**src/rtl/yuv422_stream_feeder_pkg.sv**
```systemverilog
// rtl/yuv422_stream_feeder_pkg.sv - shared constants and FSM encoding for the YUV 4:2:2 feeder
package yuv422_stream_feeder_pkg;

    localparam int BW     = 8;
    localparam int U_LSB  = 24;
    localparam int Y0_LSB = 16;
    localparam int V_LSB  = 8;
    localparam int Y1_LSB = 0;

    localparam logic OP_YUV2RGB = 1'b0;

    typedef enum logic [2:0] {
        ST_IDLE,
        ST_B_U,
        ST_B_Y0,
        ST_B_V,
        ST_WAIT_HI,
        ST_WAIT_LO,
        ST_B_Y1
    } state_t;

    function automatic logic [BW-1:0] byte_lane(input logic [31:0] word, input int lsb);
        return word[lsb +: BW];
    endfunction

endpackage

```
**src/rtl/yuv422_stream_feeder_fifo.sv**
```systemverilog
// rtl/yuv422_stream_feeder_fifo.sv - DEPTH x WIDTH synchronous word FIFO with flush
module yuv_word_fifo #(
    parameter int DEPTH = 4,
    parameter int WIDTH = 32
) (
    input  logic             clk,
    input  logic             reset,
    input  logic             flush,
    input  logic             push,
    input  logic [WIDTH-1:0] push_data,
    input  logic             pop,
    output logic [WIDTH-1:0] pop_data,
    output logic             full,
    output logic             empty
);

    localparam int AW = $clog2(DEPTH);

    // Pointers carry one extra wrap bit so full and empty are distinguishable.
    logic [AW:0]      wr_ptr;
    logic [AW:0]      rd_ptr;
    logic [WIDTH-1:0] mem [DEPTH];
    logic             do_push;
    logic             do_pop;

    assign full     = (wr_ptr[AW] != rd_ptr[AW]) && (wr_ptr[AW-1:0] == rd_ptr[AW-1:0]);
    assign empty    = (wr_ptr == rd_ptr);
    assign do_push  = push && !full && !flush;
    assign do_pop   = pop && !empty && !flush;
    assign pop_data = mem[rd_ptr[AW-1:0]];

    always_ff @(posedge clk or negedge reset) begin
        if (!reset) begin
            wr_ptr <= '0;
            rd_ptr <= '0;
        end else if (flush) begin
            wr_ptr <= '0;
            rd_ptr <= '0;
        end else begin
            if (do_push) wr_ptr <= wr_ptr + (AW+1)'(1);
            if (do_pop)  rd_ptr <= rd_ptr + (AW+1)'(1);
        end
    end

    always_ff @(posedge clk) begin
        if (do_push) mem[wr_ptr[AW-1:0]] <= push_data;
    end

endmodule

```
**src/rtl/yuv422_stream_feeder.sv**
```systemverilog
// rtl/yuv422_stream_feeder.sv - buffers packed 4:2:2 words and serializes them into converter bytes
module yuv422_stream_feeder
    import yuv422_stream_feeder_pkg::*;
#(
    parameter int DEPTH    = 4,
    parameter int BUSY_TMO = 4,
    parameter int CNT_BW   = 16
) (
    input  logic              clk,
    input  logic              reset,
    input  logic              s_valid,
    input  logic [31:0]       s_data,
    output logic              s_ready,
    output logic              op_mode,
    output logic              in_en,
    output logic [BW-1:0]     yuv_in,
    input  logic              busy,
    output logic [CNT_BW-1:0] pair_cnt,
    output logic              tmo_err,
    input  logic              clr
);

    localparam int TW = $clog2(BUSY_TMO + 1);

    state_t            state, state_n;
    logic              ret_y1, ret_y1_n;
    logic [31:0]       hold, hold_n;
    logic [TW-1:0]     tmr, tmr_n;
    logic              in_en_n;
    logic [BW-1:0]     yuv_in_n;
    logic [CNT_BW-1:0] pair_cnt_n;
    logic              tmo_err_n;
    logic              rdy_q;

    logic              fifo_full;
    logic              fifo_empty;
    logic              fifo_pop;
    logic [31:0]       fifo_data;
    logic              fifo_push;

    assign op_mode   = OP_YUV2RGB;
    // rdy_q holds s_ready low while reset is asserted.
    assign s_ready   = rdy_q && !fifo_full;
    assign fifo_push = s_valid && s_ready && !clr;

    yuv_word_fifo #(
        .DEPTH (DEPTH),
        .WIDTH (32)
    ) u_fifo (
        .clk       (clk),
        .reset     (reset),
        .flush     (clr),
        .push      (fifo_push),
        .push_data (s_data),
        .pop       (fifo_pop),
        .pop_data  (fifo_data),
        .full      (fifo_full),
        .empty     (fifo_empty)
    );

    always_ff @(posedge clk or negedge reset) begin
        if (!reset) begin
            state    <= ST_IDLE;
            ret_y1   <= 1'b0;
            hold     <= '0;
            tmr      <= '0;
            in_en    <= 1'b0;
            yuv_in   <= '0;
            pair_cnt <= '0;
            tmo_err  <= 1'b0;
            rdy_q    <= 1'b0;
        end else begin
            state    <= state_n;
            ret_y1   <= ret_y1_n;
            hold     <= hold_n;
            tmr      <= tmr_n;
            in_en    <= in_en_n;
            yuv_in   <= yuv_in_n;
            pair_cnt <= pair_cnt_n;
            tmo_err  <= tmo_err_n;
            rdy_q    <= 1'b1;
        end
    end

    // Byte states only strobe when busy is low, so in_en never follows a busy sample.
    always_comb begin
        state_n    = state;
        ret_y1_n   = ret_y1;
        hold_n     = hold;
        tmr_n      = tmr;
        in_en_n    = 1'b0;
        yuv_in_n   = yuv_in;
        pair_cnt_n = pair_cnt;
        tmo_err_n  = tmo_err;
        fifo_pop   = 1'b0;

        if (clr) begin
            state_n    = ST_IDLE;
            ret_y1_n   = 1'b0;
            tmr_n      = '0;
            pair_cnt_n = '0;
            tmo_err_n  = 1'b0;
        end else begin
            case (state)
                ST_IDLE: begin
                    if (!fifo_empty && !busy) begin
                        fifo_pop = 1'b1;
                        hold_n   = fifo_data;
                        state_n  = ST_B_U;
                    end
                end
                ST_B_U: begin
                    if (!busy) begin
                        in_en_n  = 1'b1;
                        yuv_in_n = byte_lane(hold, U_LSB);
                        state_n  = ST_B_Y0;
                    end
                end
                ST_B_Y0: begin
                    if (!busy) begin
                        in_en_n  = 1'b1;
                        yuv_in_n = byte_lane(hold, Y0_LSB);
                        state_n  = ST_B_V;
                    end
                end
                ST_B_V: begin
                    if (!busy) begin
                        in_en_n  = 1'b1;
                        yuv_in_n = byte_lane(hold, V_LSB);
                        ret_y1_n = 1'b1;
                        tmr_n    = '0;
                        state_n  = ST_WAIT_HI;
                    end
                end
                ST_WAIT_HI: begin
                    if (busy) begin
                        state_n = ST_WAIT_LO;
                    end else if (tmr == TW'(BUSY_TMO - 1)) begin
                        tmo_err_n = 1'b1;
                        state_n   = ST_WAIT_LO;
                    end else begin
                        tmr_n = tmr + TW'(1);
                    end
                end
                ST_WAIT_LO: begin
                    if (!busy) state_n = ret_y1 ? ST_B_Y1 : ST_IDLE;
                end
                ST_B_Y1: begin
                    if (!busy) begin
                        in_en_n    = 1'b1;
                        yuv_in_n   = byte_lane(hold, Y1_LSB);
                        pair_cnt_n = pair_cnt + CNT_BW'(1);
                        ret_y1_n   = 1'b0;
                        tmr_n      = '0;
                        state_n    = ST_WAIT_HI;
                    end
                end
                default: state_n = ST_IDLE;
            endcase
        end
    end

endmodule

```
**config.mk**
```make
export PLATFORM = ihp-sg13g2
export DESIGN_NAME = yuv422_stream_feeder
export DESIGN_NICKNAME = d
export VERILOG_FILES = /design/src/rtl/yuv422_stream_feeder_pkg.sv /design/src/rtl/yuv422_stream_feeder_fifo.sv /design/src/rtl/yuv422_stream_feeder.sv
export SDC_FILE = /design/constraint.sdc
export NUM_CORES = 1
export LEC_CHECK = 0
export BUFFER_PORTS_ARGS = -buffer_cell sg13g2_buf_2
export CAP_MARGIN = 10
export CORE_ASPECT_RATIO = 1.4
export CORE_MARGIN = 25
export CORE_UTILIZATION = 29
export CTS_CLUSTER_SIZE = 6
export DETAILED_ROUTE_END_ITERATION = 16
export SKIP_LAST_GASP = 1
export SLEW_MARGIN = 40
export SYNTH_ARGS = -nofsm -noshare
export SYNTH_HDL_FRONTEND = slang
export SYNTH_SLANG_ARGS = --single-unit
```
**constraint.sdc**
```tcl
create_clock -name clk -period 1.6 [get_ports clk]
set_clock_uncertainty 0.05 [all_clocks]
set_input_delay 0.16 -clock clk [delete_from_list [all_inputs] [get_ports clk]]
set_output_delay 0.16 -clock clk [all_outputs]
set_load 0.01 [all_outputs]
```
### After elaboration in Yosys (flattened, before gate mapping)

Memories as Yosys holds them, arrays and structs flattened. A register that Yosys moved wholly into a read port is not among the register bits.
Cells that the tools add are included.

* memories kept: 1
* register bits: 40
* word-level logic and storage cells: 116
* input bits: 37
* memory bits (writable): 128

Memory list
* u_fifo.mem: words 4, width 32, read ports 1, clocked after memory_dff 1, wr ports 1, RTL line yuv422_stream_feeder_fifo.sv:22 `logic [WIDTH-1:0] mem [DEPTH];`

* reduce and logical (&&, ||, !) cells: 32
* add/subtract/negate cells: 4
* bitwise gates (word level): 1
* muxes and demuxes: 43
* equality and inequality tests: 25

Operators with widths (count)
* 2-to-1 mux 3 bit: 17
* 2-to-1 mux 16 bit: 3
* 2-to-1 mux 8 bit: 4
* case mux 8 bit (4 select lines): 1
* inequality test 3 bit, second input constant: 8
* case mux 3 bit (6 select lines): 1
* adder 16 x 1 -> 16 bit, second input constant: 1
* 2-to-1 mux 1 bit: 15
* AND reduction 6 bit: 2
* nonzero test 2 bit: 5
* adder 3 x 1 -> 3 bit, second input constant: 3
* equality test 3 x 2 -> 1 bit, second input constant: 3
* equality test 3 bit, second input constant: 3
* logical AND 1 bit: 9
* AND reduction 3 bit: 3
* inequality test 2 bit, second input constant: 4
* case mux 3 bit (2 select lines): 1
* nonzero test 3 bit: 2
* logical NOT 1 bit: 5
* inequality test 4 bit, second input constant: 1
* AND reduction 4 bit: 1
* nonzero test 4 bit: 1
* OR reduction 4 bit: 1
* equality test 3 x 1 -> 1 bit, second input constant: 1
* other kinds (10): 10

### Longest topological paths before layout

Gate-level depths: netlist of the first run.

* depth after elaboration: 10
* depth in mapped cells: 8

### By module

Synthesis of the first run repeated with hierarchy kept, for this count alone.

* cell total of the unflattened synthesis: 665
* area total of the unflattened synthesis: 16855.2 µm²

Modules (own cells, without submodules)
* yuv_word_fifo: cells each 365, area each 10988.0 µm², instances 1
* yuv422_stream_feeder: cells each 300, area each 5867.2 µm², instances 1

### Least setup slack after synthesis of the first run

No wires, ideal clock.

* path kind: reg2reg
* start point: reg u_fifo.rd_ptr[0]
* end point: reg hold[11], read port of u_fifo.mem
* setup slack: 0.397 ns
* stages on the path, launching flop included: 5
* data arrival time: 1.031 ns
* setup time: 0.122 ns
* required time: 1.428 ns
* cell sequence: dfrbpq_1 buf_8 buf_1 mux4_1 mux2_1

* word-level cells in the longest chain between the ends: 4

RTL lines
* from (decl): RTL line yuv422_stream_feeder_fifo.sv:21 `logic [AW:0] rd_ptr;`
* from (signal assigned): RTL line yuv422_stream_feeder_fifo.sv:41 `if (do_pop) rd_ptr <= rd_ptr + (AW+1)'(1);`
* equality test 3 bit: RTL line yuv422_stream_feeder_fifo.sv:27 `assign empty = (wr_ptr == rd_ptr);`
* logical NOT 1 bit: RTL line yuv422_stream_feeder.sv:106 `if (!fifo_empty && !busy) begin`
* logical AND 1 bit: RTL line yuv422_stream_feeder.sv:106
* AND reduction 3 bit (no line)
* to (decl): RTL line yuv422_stream_feeder.sv:27 `logic [31:0] hold, hold_n;`

Parallel ways exist; a longest one is shown, timed or not.
A chain may end at the register's enable or synchronous reset.

### Worst setup path after layout of the first run

* start point: reg u_fifo.wr_ptr[0]
* end point: mem u_fifo.mem[2][27]

* word-level cells in the longest chain between the ends: 10

RTL lines
* from (decl): RTL line yuv422_stream_feeder_fifo.sv:20 `logic [AW:0] wr_ptr;`
* from (signal assigned): RTL line yuv422_stream_feeder_fifo.sv:40 `if (do_push) wr_ptr <= wr_ptr + (AW+1)'(1);`
* equality test 2 bit: RTL line yuv422_stream_feeder_fifo.sv:26 `assign full = (wr_ptr[AW] != rd_ptr[AW]) && (wr_ptr[AW-1:0] == rd_ptr[AW-1:0]);`
* logical AND 1 bit: RTL line yuv422_stream_feeder_fifo.sv:26
* logical NOT 1 bit: RTL line yuv422_stream_feeder_fifo.sv:28, yuv422_stream_feeder.sv:43
* logical AND 1 bit: RTL line yuv422_stream_feeder.sv:43 `assign s_ready = rdy_q && !fifo_full;`
* logical AND 1 bit (2 in series): RTL line yuv422_stream_feeder.sv:44 `assign fifo_push = s_valid && s_ready && !clr;`
* logical AND 1 bit (2 in series): RTL line yuv422_stream_feeder_fifo.sv:28 `assign do_push = push && !full && !flush;`
* 2-to-1 mux 1 bit: RTL line yuv422_stream_feeder_fifo.sv:46 `if (do_push) mem[wr_ptr[AW-1:0]] <= push_data;`
* 2-to-1 mux 1 bit (not written as such): RTL line yuv422_stream_feeder_fifo.sv:46
* to (decl): RTL line yuv422_stream_feeder_fifo.sv:22

Parallel ways exist; a longest one is shown, timed or not.

==> key figures, run 1 <==
Logic synthesis
  – Post-synth cell types: 37
  – Synth top area cells: dfrbpq_1 (58%), mux2_1 (20%), mux4_1 (7.2%), buf_8 (2.2%), o21ai_1 (1.2%)
  – Sequential cell area fraction in the yosys report: 57.64%
  – Synth Cell Area: 0.01700 mm2
  – Synth Instances: 652
  – Post-synthesis simple-gate area fraction: 5.593%
  – #FFs+latches synth: 200
  – Largest family of logic cells by synthesized area: multiplexers
  – Xor/xnor share of the synthesized area: 0.5977%
  – Mux contribution to synthesized area: 27.24%
  – Compound-cell area share of the yosys netlist: 3.379%
  – Dominant cell type by area after synthesis: dfrbpq_1
  – Top cell type's share of synthesized area: 57.64%
  – Avg Inst Size Synth: 26.07 um2
  – Warnings, synthesis: 1

Final layout
  – Share of cells above drive strength 1: 14.41%
  – Final core occ: 36.43%
  – Syn-to-layout area delta: 23.93%
  – Antenna fix cells: 0
  – Layout Nets: 989

Place
  – GPL Wtd Cong: 0.4960
  – Port Buffers: 63
  – Final HPWL DP: 22620 um

Route
  – DR pass1 iterations: 4
  – Vias per cell: 5.938
  – First-iteration detailed-routing DRC count: 242
  – Final wirelength: 29590 um
  – Vias post-DR: 5689
  – Wire per inst: 30.89 um
  – # DRC: 0
  – Detail Route Antenna Nets: 0

Clocking
  – Hold_buf cts: 13
  – Clock sink count: 200
  – # resized after CTS: 0
  – CTS tree: built
  – Clock Latency Late Sink: 0.30 ns
  – Clock slew at reported path FFs: 0.02 ns
  – Clk buf depth: 3
  – Post CTS Setup Buffer Count: 0
  – H-tree depth: 5
  – CTS Root Cell: buf_16
  – Inserted Clock Buffers: 49

Floorplanning
  – Die span in x: 254.6 um
  – Num ports: 65
  – Die area: 0.08567 mm2
  – Initial core utilization: 29.39%
  – Tap cells: 0
  – Die Y: 336.5 um
  – Core footprint: 0.05783 mm2
  – FP Rows: 75

Critical path
  – CP top delay family: simple AND/OR/NAND/NOR gates
  – WS Path Type: reg -> reg
  – Worst EP required: 1.73 ns
  – Maximum cell stage delay along the critical path: 0.23 ns
  – Worst-path cell chain: xnor2_1 > nand3b_1 > nand4_1 > buf_1 > buf_2 > mux2_1
  – CP endpoint kind: register
  – Cell at the slowest stage of the critical path: dfrbpq_1
  – CP bufs+invs: 2
  – Data arrival, critical path: 1.55 ns
  – Reg2reg setup slack: 0.18 ns
  – Worst r2r src: u_fifo.wr_ptr[0]
  – Crit-path max FO: 8
  – CP startpoint: u_fifo.wr_ptr[0]
  – Setup crit start kind: register

Timing
  – Max_slew headroom: 86.78%
  – Max-fanout violation count: 1
  – Final hold vios: 0
  – RSZ-0062 raised after global routing: false
  – Max-slew violations: 0
  – Minimum clock period: 1.423 ns
  – Fmax: 0.7027 GHz
  – Post-Route Setup TNS: 0 ns
  – Final Cycle Share: 88.94%
  – Setup-failing EPs final: 0
  – Worst Tran Pin Value: 0.3316 ns

GRT
  – Initial antenna violation count: 0
  – Largest net degree at the start of global routing: 17
  – First-pass GRT wire length: 44930 um
  – Vias in the first global route: 6152
  – Tot GR Track Use: 4.656%
  – Overflow after GRT: 0

Status
  – Failing checks: fanout limit
  – Status: finished with violations

Pwr
  – Worst vdd ir: 9.035 mV
  – P_leak: 2453 nW
  – PwrDens: 772.0 mW/mm2

Hold path
  – Worst hold start: s_data[21]
  – Hold WC Path Type: in -> reg

Run
  – Max Cap Viol: 0
==> routing by layer <==
| layer | global-route usage (%) | routed length (um) | vias up |
|---|---|---|---|
| Metal1 | - | - | 3055 |
| Metal2 | 12.02 | 16810 | 2585 |
| Metal3 | 7.124 | 12540 | 49 |
| Metal4 | 0 | 241 | 0 |
| Metal5 | 0 | 0 | - |
==> layout make-up <==
type | count | area [um2]
inverter | 12 | 112.5
multi-input combinational | 387 | 6258
fill | 3514 | 36770
tie | 130 | 943.5
clock inverter | 8 | 43.55
timing repair buffer | 172 | 1689
sequential | 200 | 9798
clock buffer | 49 | 2223
==> synth_stat cells <==
| cell type | n |
|---|---|
| dfrbpq_1 | 200 |
| mux2_1 | 188 |
| mux4_1 | 32 |
| nor2_1 | 25 |
| o21ai_1 | 23 |
| nor2b_1 | 20 |
| a22oi_1 | 19 |
| buf_1 | 19 |
| buf_8 | 16 |
| a21oi_1 | 13 |
| nand2_1 | 11 |
| buf_2 | 10 |
| nor3_1 | 10 |
| inv_1 | 9 |
| nand4_1 | 7 |
| nand3_1 | 6 |
| or3_1 | 6 |
| nand3b_1 | 5 |
| buf_16 | 4 |
| xor2_1 | 4 |
| and3_1 | 3 |
| xnor2_1 | 3 |
| and2_1 | 2 |
| and4_1 | 2 |
| buf_4 | 2 |
| nor4_1 | 2 |
| a21o_1 | 1 |
| a21oi_2 | 1 |
| a221oi_1 | 1 |
| inv_16 | 1 |
| inv_4 | 1 |
| inv_8 | 1 |
| nand2b_1 | 1 |
| nor4_2 | 1 |
| or2_1 | 1 |
| tiehi | 1 |
| tielo | 1 |
==> placed cells by master (no fill, tap or decap), types with 23 or more instances in the layout <==
| master | count |
|---|---|
| buf_16 | 49 |
| dfrbpq_1 | 200 |
| mux2_1 | 188 |
| dlygate4sd3_1 | 23 |
| nor2_1 | 25 |
| mux4_1 | 32 |
| o21ai_1 | 23 |
| buf_2 | 76 |
| buf_1 | 65 |
| tiehi | 129 |
==> through the flow <==
stage / cell area, um2 / hold WS (ns) / total power, mW / std cells / setup WS [ns]
after global routing: 21070 / 0.006109 / 16.75 / 958 / 0.01377
after floorplan: 17930 / 0.2070 / 9.559 / 780 / 0.3973
final: 21070 / 0.03766 / 16.26 / 958 / 0.1769
after detailed placement: 18430 / 0.2595 / 10.09 / 878 / 0.1815
after global placement: 18430 / 0.2406 / 10.07 / 878 / 0.2134
after CTS: 20900 / 0.0002741 / 16.33 / 948 / 0.1135
==> power by group <==
group	switching [mW]	internal, mW	total, mW
Clock	1.75	4.45	6.21
Sequential	0.427	8.11	8.54
Combinational	0.557	0.965	1.52
Total	2.74	13.5	16.3
==> worst reg2reg max path, stage delays in order, from the launching register on <==
cell and delay, ns:
dfrbpq_1 0.23, xnor2_1 0.13, nand3b_1 0.23, nand4_1 0.16, buf_1 0.14, buf_2 0.17
mux2_1 0.19
==> registers in the layout, summed over array words and instances, names as in the netlist <==
| register | flops |
|---|---|
| rdy_q | 1 |
| u_fifo.mem | 128 |
| state | 3 |
| tmo_err | 1 |
| pair_cnt | 16 |
| u_fifo.rd_ptr | 3 |
| tmr | 3 |
| ret_y1 | 1 |
| u_fifo.wr_ptr | 3 |
| hold | 32 |
| in_en | 1 |
| yuv_in | 8 |
==> logic make-up after synthesis <==
group	count (synthesis)
multiplexers	220
flip-flops	200
AND/OR/NAND/NOR	102
buffers and inverters	63
AO/OA/AOI/OAI	58
XOR/XNOR	7
other	2
==> final timing paths <==
path	to	depth (start not counted)
worst max-delay path	u_fifo.mem[2][27]	6
worst min-delay path	u_fifo.mem[3][21]	2
worst max register to register	u_fifo.mem[2][27]	6
worst min register to register	u_fifo.mem[1][24]	1
max in group asynchronous	hold[17]	3
min in group asynchronous	tmr[0]	1
No activity file was read; power rests on OpenSTA's default activity.
==> inputs of run 2 (changes only) <==
--- a/config.mk
+++ b/config.mk
@@ -5,15 +5,14 @@
 export SDC_FILE = /design/constraint.sdc
 export NUM_CORES = 1
 export LEC_CHECK = 0
-export BUFFER_PORTS_ARGS = -buffer_cell sg13g2_buf_2
 export CAP_MARGIN = 10
 export CORE_ASPECT_RATIO = 1.4
 export CORE_MARGIN = 25
 export CORE_UTILIZATION = 29
 export CTS_CLUSTER_SIZE = 6
 export DETAILED_ROUTE_END_ITERATION = 16
+export DONT_BUFFER_PORTS = 1
 export SKIP_LAST_GASP = 1
-export SLEW_MARGIN = 40
 export SYNTH_ARGS = -nofsm -noshare
 export SYNTH_HDL_FRONTEND = slang
 export SYNTH_SLANG_ARGS = --single-unit
==> run 2 against run 1 <==
Compared with the run above:
- combinational power is 8% lower
- fmax is 5.8% lower
- first-iteration DRC count is 21% higher
- final cell count is 5.8% lower
- total power is 0.17% lower
- worst hold slack worse by 0.013 ns
- sequential share of layout area is 0.89 points higher
- global-route usage is 0.050 points higher
- critical path depth is 1 higher
- the run still ends with fanout limit unresolved
- register-to-register slack worse by 0.09 ns
==> key figures, run 2 (same netlist as run 1, synthesis figures left out) <==
Clocking
  – H-tree depth: 5 (unchanged)
  – Clock slew at reported path FFs: 0.02 ns (about the same)
  – CTS tree: built (unchanged)
  – # resized after CTS: 0 (unchanged)
  – CTS Root Cell: buf_16 (unchanged)
  – Clock sink count: 200 (unchanged)
  – Clk buf depth: 3 (unchanged)
  – Inserted Clock Buffers: 49 (unchanged)
  – Clock Latency Late Sink: 0.30 ns (about the same)

Place
  – Port Buffers: 0 (was 63)
  – Worst slack at placement: 0.1098 ns (was 0.1815 ns)
  – GPL Wtd Cong: 0.4992 (was 0.4960)
  – Dpl cells: 784 (was 878)
  – Final HPWL DP: 21590 um (was 22620 um)

Floorplanning
  – Die Y: 336.5 um (unchanged)
  – FP Rows: 75 (unchanged)
  – Core footprint: 0.05783 mm2 (unchanged)
  – Tap cells: 0 (unchanged)
  – Num ports: 65 (unchanged)
  – Die area: 0.08567 mm2 (unchanged)
  – Die span in x: 254.6 um (unchanged)
  – Initial core utilization: 29.39% (unchanged)

Pwr
  – Total chip power: 16.24 mW (was 16.26 mW)
  – P_leak: 2485 nW (was 2453 nW)
  – PwrDens: 785.4 mW/mm2 (was 772.0 mW/mm2)
  – Worst vdd ir: 7.466 mV (was 9.035 mV)

Final layout
  – Final core occ: 35.74% (was 36.43%)
  – Syn-to-layout area delta: 21.60% (was 23.93%)
  – Layout Nets: 933 (was 989)
  – Antenna fix cells: 0 (unchanged)
  – Commonest non-fill, non-tap cells in the layout: dfrbpq_1 (200), mux2_1 (188), tiehi (129) (unchanged)
  – Commonest non-fill, non-tap cell in the layout: dfrbpq_1 (unchanged)
  – Largest register FFs: 128 (unchanged)
  – Share of cells above drive strength 1: 8.426% (was 14.41%)
  – Cell Count, Final, Fillers Out: 902 (was 958)

Critical path
  – Setup crit start kind: register (unchanged)
  – WS Path Type: reg -> reg (unchanged)
  – Data arrival, critical path: 1.65 ns (was 1.55 ns)
  – CP endpoint kind: register (unchanged)
  – Crit-path max FO: 8 (unchanged)
  – Worst EP required: 1.73 ns (about the same)

Timing
  – Hold WS: 0.02508 ns (was 0.03766 ns)
  – Setup-failing EPs final: 0 (unchanged)
  – Final hold vios: 0 (unchanged)
  – Minimum clock period: 1.511 ns (was 1.423 ns)
  – Max_slew headroom: 82.92% (was 86.78%)
  – Final Cycle Share: 94.46% (was 88.94%)
  – Worst Tran Pin Value: 0.4283 ns (was 0.3316 ns)
  – Max-slew violations: 0 (unchanged)
  – Max-fanout violation count: 1 (unchanged)
  – Fmax: 0.6617 GHz (was 0.7027 GHz)
  – Final worst slack: 0.08866 ns (was 0.1769 ns)

GRT
  – Largest net degree at the start of global routing: 37 (was 17)
  – Layer with the highest usage: Metal2 (unchanged)
  – First-pass GRT wire length: 44850 um (was 44930 um)
  – Vias in the first global route: 5979 (was 6152)
  – Metal3 usage in global routing: 7.302% (was 7.124%)
  – Metal4 Use GR: 0% (unchanged)
  – Tot GR Track Use: 4.707% (was 4.656%)
  – GR Util Metal2: 12.02% (unchanged)
  – Initial antenna violation count: 2 (was 0)
  – Overflow after GRT: 0 (unchanged)

Status
  – Status: finished with violations (unchanged)
  – Failing checks: fanout limit (unchanged)

Route
  – Detail Route Antenna Nets: 0 (unchanged)
  – DR pass1 iterations: 4 (unchanged)
  – Final wirelength: 30860 um (was 29590 um)
  – # DRC: 0 (unchanged)
  – Vias per cell: 6.194 (was 5.938)
  – Vias post-DR: 5587 (was 5689)
  – Wire per inst: 34.21 um (was 30.89 um)
  – First-iteration detailed-routing DRC count: 292 (was 242)

Hold path
  – Hold WC Path Type: in -> reg (unchanged)

Run
  – Max Cap Viol: 0 (unchanged)
## run 2: metal layers
metal / share of wire, % / wire, um
Metal5: 0.068 / 21
Metal4: 1.4 / 431
Metal3: 43 / 13210
Metal2: 56 / 17190
## run 2: per-stage QoR
| step | cell area (um2) | setup TNS (ns) |
|---|---|---|
| finish | 20670 | 0 |
| floorplan | 17930 | 0 |
| global placement | 17600 | 0 |
| detailed placement | 17600 | 0 |
| CTS | 20500 | 0 |
| global route | 20670 | -0.06837 |
## run 2: worst paths after layout
check,slack (ns),cells past startpoint,end,start
min,0.03,3,tmr[0],clr
max in group asynchronous,0.47,4,u_fifo.rd_ptr[2],reset
max reg2reg,0.09,7,u_fifo.mem[0][1],u_fifo.rd_ptr[1]
min in group asynchronous,0.50,2,hold[4],reset
min reg2reg,0.26,1,u_fifo.mem[0][21],u_fifo.mem[0][21]
max,0.09,7,u_fifo.mem[0][1],u_fifo.rd_ptr[1]
## run 2: area by class of cell
class	instances	area (um2)
clock buffers	49	2223
flip-flops and latches	200	9798
repair buffers	116	1294
clock inverters	8	43.55
fillers	3479	37160
multi-input cells	387	6258
inverters	12	112.5
tie cells	130	943.5
## run 2: power breakdown
part | switching, mW | internal (mW) | total [mW]
registers | 0.505 | 8.11 | 8.61
logic | 0.474 | 0.924 | 1.40
clock network | 1.77 | 4.45 | 6.22
total | 2.75 | 13.5 | 16.2
## run 2: critical path, stage by stage, from the launching register on
cell and delay (ns):
dfrbpq_1 0.25, xnor2_1 0.14, nand3b_1 0.25, buf_1 0.13, nand3_1 0.06, buf_8 0.10
buf_1 0.22, mux2_1 0.21
## run 2: what timing repair did
item                       CTS  global route
hold buffers                39             1
setup buffers                0             4
hold endpoints to repair   172             1
setup endpoints to repair    0             6
==> inputs of run 3 (changes only) <==
--- a/config.mk
+++ b/config.mk
@@ -5,6 +5,7 @@
 export SDC_FILE = /design/constraint.sdc
 export NUM_CORES = 1
 export LEC_CHECK = 0
+export ABC_AREA = 1
 export CAP_MARGIN = 10
 export CORE_ASPECT_RATIO = 1.4
 export CORE_MARGIN = 25
==> constraint.sdc (replaced) <==
create_clock -name clk -period 1.7 [get_ports clk]
set_clock_uncertainty 0.05 [all_clocks]
set_input_delay 0.085 -clock clk [delete_from_list [all_inputs] [get_ports clk]]
set_output_delay 0.085 -clock clk [all_outputs]
set_load 0.01 [all_outputs]
==> run 3 against run 2 <==
Compared with the run above:
- critical endpoint is now u_fifo.mem[3][31]
- fmax fell by 1.3%
- utilization rose by 0.16 points
- the run still ends with fanout limit unresolved
- critical path depth rose by 3
==> key figures, run 3 <==
Clocking
  – Clock sink count: 200 (unchanged)
  – # resized after CTS: 0 (unchanged)
  – CTS Root Cell: buf_16 (unchanged)
  – CTS tree: built (unchanged)
  – Hold_buf cts: 36 (was 39)
  – Post CTS Setup Buffer Count: 0 (unchanged)
  – Clock slew at reported path FFs: 0.02 ns (about the same)
  – Clk buf depth: 3 (unchanged)
  – Clock Latency Late Sink: 0.30 ns (about the same)
  – H-tree depth: 5 (unchanged)
  – Inserted Clock Buffers: 49 (unchanged)

GRT
  – Overflow after GRT: 0 (unchanged)
  – First-pass GRT wire length: 54960 um (was 44850 um)
  – Vias in the first global route: 7982 (was 5979)
  – Tot GR Track Use: 5.485% (was 4.707%)
  – Initial antenna violation count: 0 (was 2)
  – Largest net degree at the start of global routing: 48 (was 37)

Timing
  – Minimum clock period: 1.531 ns (was 1.511 ns)
  – Worst Tran Pin Value: 0.3470 ns (was 0.4283 ns)
  – Final Cycle Share: 90.07% (was 94.46%)
  – Max-slew violations: 0 (unchanged)
  – Max_slew headroom: 86.16% (was 82.92%)
  – Max-fanout violation count: 1 (unchanged)
  – Final hold vios: 0 (unchanged)
  – RSZ-0062 raised after global routing: false
  – Setup-failing EPs final: 0 (unchanged)
  – Fmax: 0.6531 GHz (was 0.6617 GHz)
  – Post-Route Setup TNS: 0 ns (unchanged)

Critical path
  – CP endpoint kind: register (unchanged)
  – Cell at the slowest stage of the critical path: dfrbpq_1 (unchanged)
  – WS Path Type: reg -> reg (unchanged)
  – Worst EP required: 1.82 ns (was 1.73 ns)
  – Setup crit start kind: register (unchanged)
  – Worst-path cell chain: xnor2_1 > nand2_1 > nor2_2 > nor3_2 > nand2_2 > nor2_1 > buf_2 > buf_1 > nor2_1 > a21oi_1 (was xnor2_1 > nand3b_1 > buf_1 > nand3_1 > buf_8 > buf_1 > mux2_1)
  – Crit-path max FO: 8 (unchanged)
  – Data arrival, critical path: 1.65 ns (about the same)
  – Maximum cell stage delay along the critical path: 0.22 ns (was 0.25 ns)
  – CP most frequent cell: nor2_1 (was buf_1)

Logic synthesis
  – Avg Inst Size Synth: 16.26 um2 (was 26.07 um2)
  – Synth top area cells: dfrbpq_1 (56%), nand2_1 (9.3%), nand3_1 (6.0%), a21oi_1 (4.8%), nand2b_1 (3.4%) (was dfrbpq_1 (58%), mux2_1 (20%), mux4_1 (7.2%), buf_8 (2.2%), o21ai_1 (1.2%))
  – Synth Instances: 1073 (was 652)
  – Synth cell count leaders: nand2_1 (223), dfrbpq_1 (200), nand3_1 (116) (was dfrbpq_1 (200), mux2_1 (188), mux4_1 (32))
  – Dominant cell type by area after synthesis: dfrbpq_1 (unchanged)
  – #FFs+latches synth: 200 (unchanged)
  – Most common flop cell mapped by yosys: dfrbpq_1 (unchanged)
  – Sequential cell area fraction in the yosys report: 56.15% (was 57.64%)
  – Top-count cell post-synth: nand2_1 (was dfrbpq_1)
  – Top cell type's share of synthesized area: 56.15% (was 57.64%)
  – Warnings, synthesis: 1 (unchanged)
  – Synth Cell Area: 0.01745 mm2 (was 0.01700 mm2)
  – Post-synth cell types: 33 (was 37)

Run
  – Max Cap Viol: 0 (unchanged)

Pwr
  – Worst vdd ir: 10.64 mV (was 7.466 mV)
  – Reg power frac: 52.8% (was 53.1%)
  – Int Power: 12.46 mW (was 13.48 mW)
  – P_leak: 2508 nW (was 2485 nW)
  – Total chip power: 15.21 mW (was 16.24 mW)
  – Comb pwr share: 8.5% (was 8.6%)
  – Net Sw Power: 2.750 mW (about the same)
  – Sw Share: 18.08% (was 16.94%)
  – PwrDens: 712.9 mW/mm2 (was 785.4 mW/mm2)
  – Clock network power share: 38.7% (was 38.3%)

Final layout
  – Antenna fix cells: 0 (unchanged)
  – Commonest non-fill, non-tap cell in the layout: nand2_1 (was dfrbpq_1)
  – Share of cells above drive strength 1: 6.602% (was 8.426%)
  – Syn-to-layout area delta: 22.27% (was 21.60%)
  – Largest register FFs: 128 (unchanged)
  – Final core occ: 35.90% (was 35.74%)
  – Commonest non-fill, non-tap cells in the layout: nand2_1 (223), dfrbpq_1 (200), tiehi (129) (was dfrbpq_1 (200), mux2_1 (188), tiehi (129))
  – Layout Nets: 1379 (was 933)

Route
  – # DRC: 0 (unchanged)
  – DR pass1 iterations: 6 (was 4)
  – Detail Route Antenna Nets: 0 (unchanged)
  – First-iteration detailed-routing DRC count: 438 (was 292)
  – Final wirelength: 36210 um (was 30860 um)
  – Vias post-DR: 7881 (was 5587)
  – Wire per inst: 26.86 um (was 34.21 um)
  – Vias per cell: 5.846 (was 6.194)

Place
  – Final HPWL DP: 27070 um (was 21590 um)
  – Port Buffers: 0 (unchanged)
  – GPL Wtd Cong: 0.4929 (was 0.4992)

Floorplanning
  – Die Y: 340.3 um (was 336.5 um)
  – Tap cells: 0 (unchanged)
  – Die span in x: 257.3 um (was 254.6 um)
  – FP Rows: 76 (was 75)
  – Die area: 0.08755 mm2 (was 0.08567 mm2)
  – Num ports: 65 (unchanged)
  – Initial core utilization: 29.36% (was 29.39%)
  – Core footprint: 0.05943 mm2 (was 0.05783 mm2)

Hold path
  – Hold WC Path Type: in -> reg (unchanged)

Status
  – Status: finished with violations (unchanged)
  – Failing checks: fanout limit (unchanged)
[run 3: changes by cell type after synthesis, moves of 19 or more]
| cell | delta |
|---|---|
| a21oi_1 | +80 |
| nor2_1 | +36 |
| nand2_1 | +212 |
| nand3_1 | +110 |
| a21o_1 | +24 |
| nand2b_1 | +65 |
| mux4_1 | -32 |
| o21ai_1 | +19 |
| mux2_1 | -188 |
| inv_1 | +67 |
[run 3: power by group through the flow]
| stage | logic (mW) | registers (mW) | clock network [mW] |
|---|---|---|---|
| after floorplan | 0.978 | 7.94 | 0 |
| after global placement | 1.15 | 8.08 | 0 |
| after detailed placement | 1.18 | 8.09 | 0 |
| after CTS | 1.29 | 8.06 | 5.94 |
| after global routing | 1.48 | 8.12 | 6.12 |
| final | 1.30 | 8.04 | 5.88 |
[run 3: cells by family after synthesis]
logic type	share of synthesized area [%]
AOI/OAI and AO/OA	10.97
xor gates and xnor gates	0.3327
buffers and inverters	7.767
DFF	56.15
other	0.08318
and+or+nand+nor	24.70
[run 3: final timing paths]
path                            cells past startpoint        startpoint  slack, ns                end
worst max register to register                     10  u_fifo.wr_ptr[1]       0.17  u_fifo.mem[3][31]
max in group asynchronous                           5             reset       0.37           hold[18]
min in group asynchronous                           2             reset       0.42             tmr[2]
worst min-delay path                                4               clr       0.07  u_fifo.mem[2][29]
worst max-delay path                               10  u_fifo.wr_ptr[1]       0.17  u_fifo.mem[3][31]
worst min register to register                      2  u_fifo.mem[0][3]       0.23   u_fifo.mem[0][3]
[run 3: per-stage QoR]
step	area [um2]	hold WS (ns)	cells	setup slack, ns
final	21340	0.06504	1348	0.1689
after global routing	21340	0.06424	1348	0.05752
after CTS	21240	0.03379	1335	0.1050
after detailed placement	18390	0.1020	1242	0.1755
after global placement	18390	0.09988	1242	0.2086
after floorplan	18380	0.1014	1201	0.4710
[run 3: final cells by class]
| cell class | instances | area [um2] |
|---|---|---|
| Clock inverter | 8 | 43.55 |
| Sequential cell | 200 | 9798 |
| Inverter | 82 | 475.4 |
| Multi-Input combinational cell | 718 | 6283 |
| Fill cell | 3781 | 38100 |
| Clock buffer | 49 | 2223 |
| Tie cell | 130 | 943.5 |
| Timing Repair Buffer | 161 | 1571 |
[run 3: critical path: cells and delay by family (launching register included)]
family	cells	cell delay, ns
AO/OA/AOI/OAI	1	0.07
XOR/XNOR	1	0.13
buffers and inverters	2	0.36
flip-flops	1	0.22
AND/OR/NAND/NOR	6	0.57
[run 3: layer usage]
layer	track usage [%]	wire (um)
Metal5	0	2
Metal4	0.05389	1047
Metal3	7.995	15000
Metal2	14.53	20150
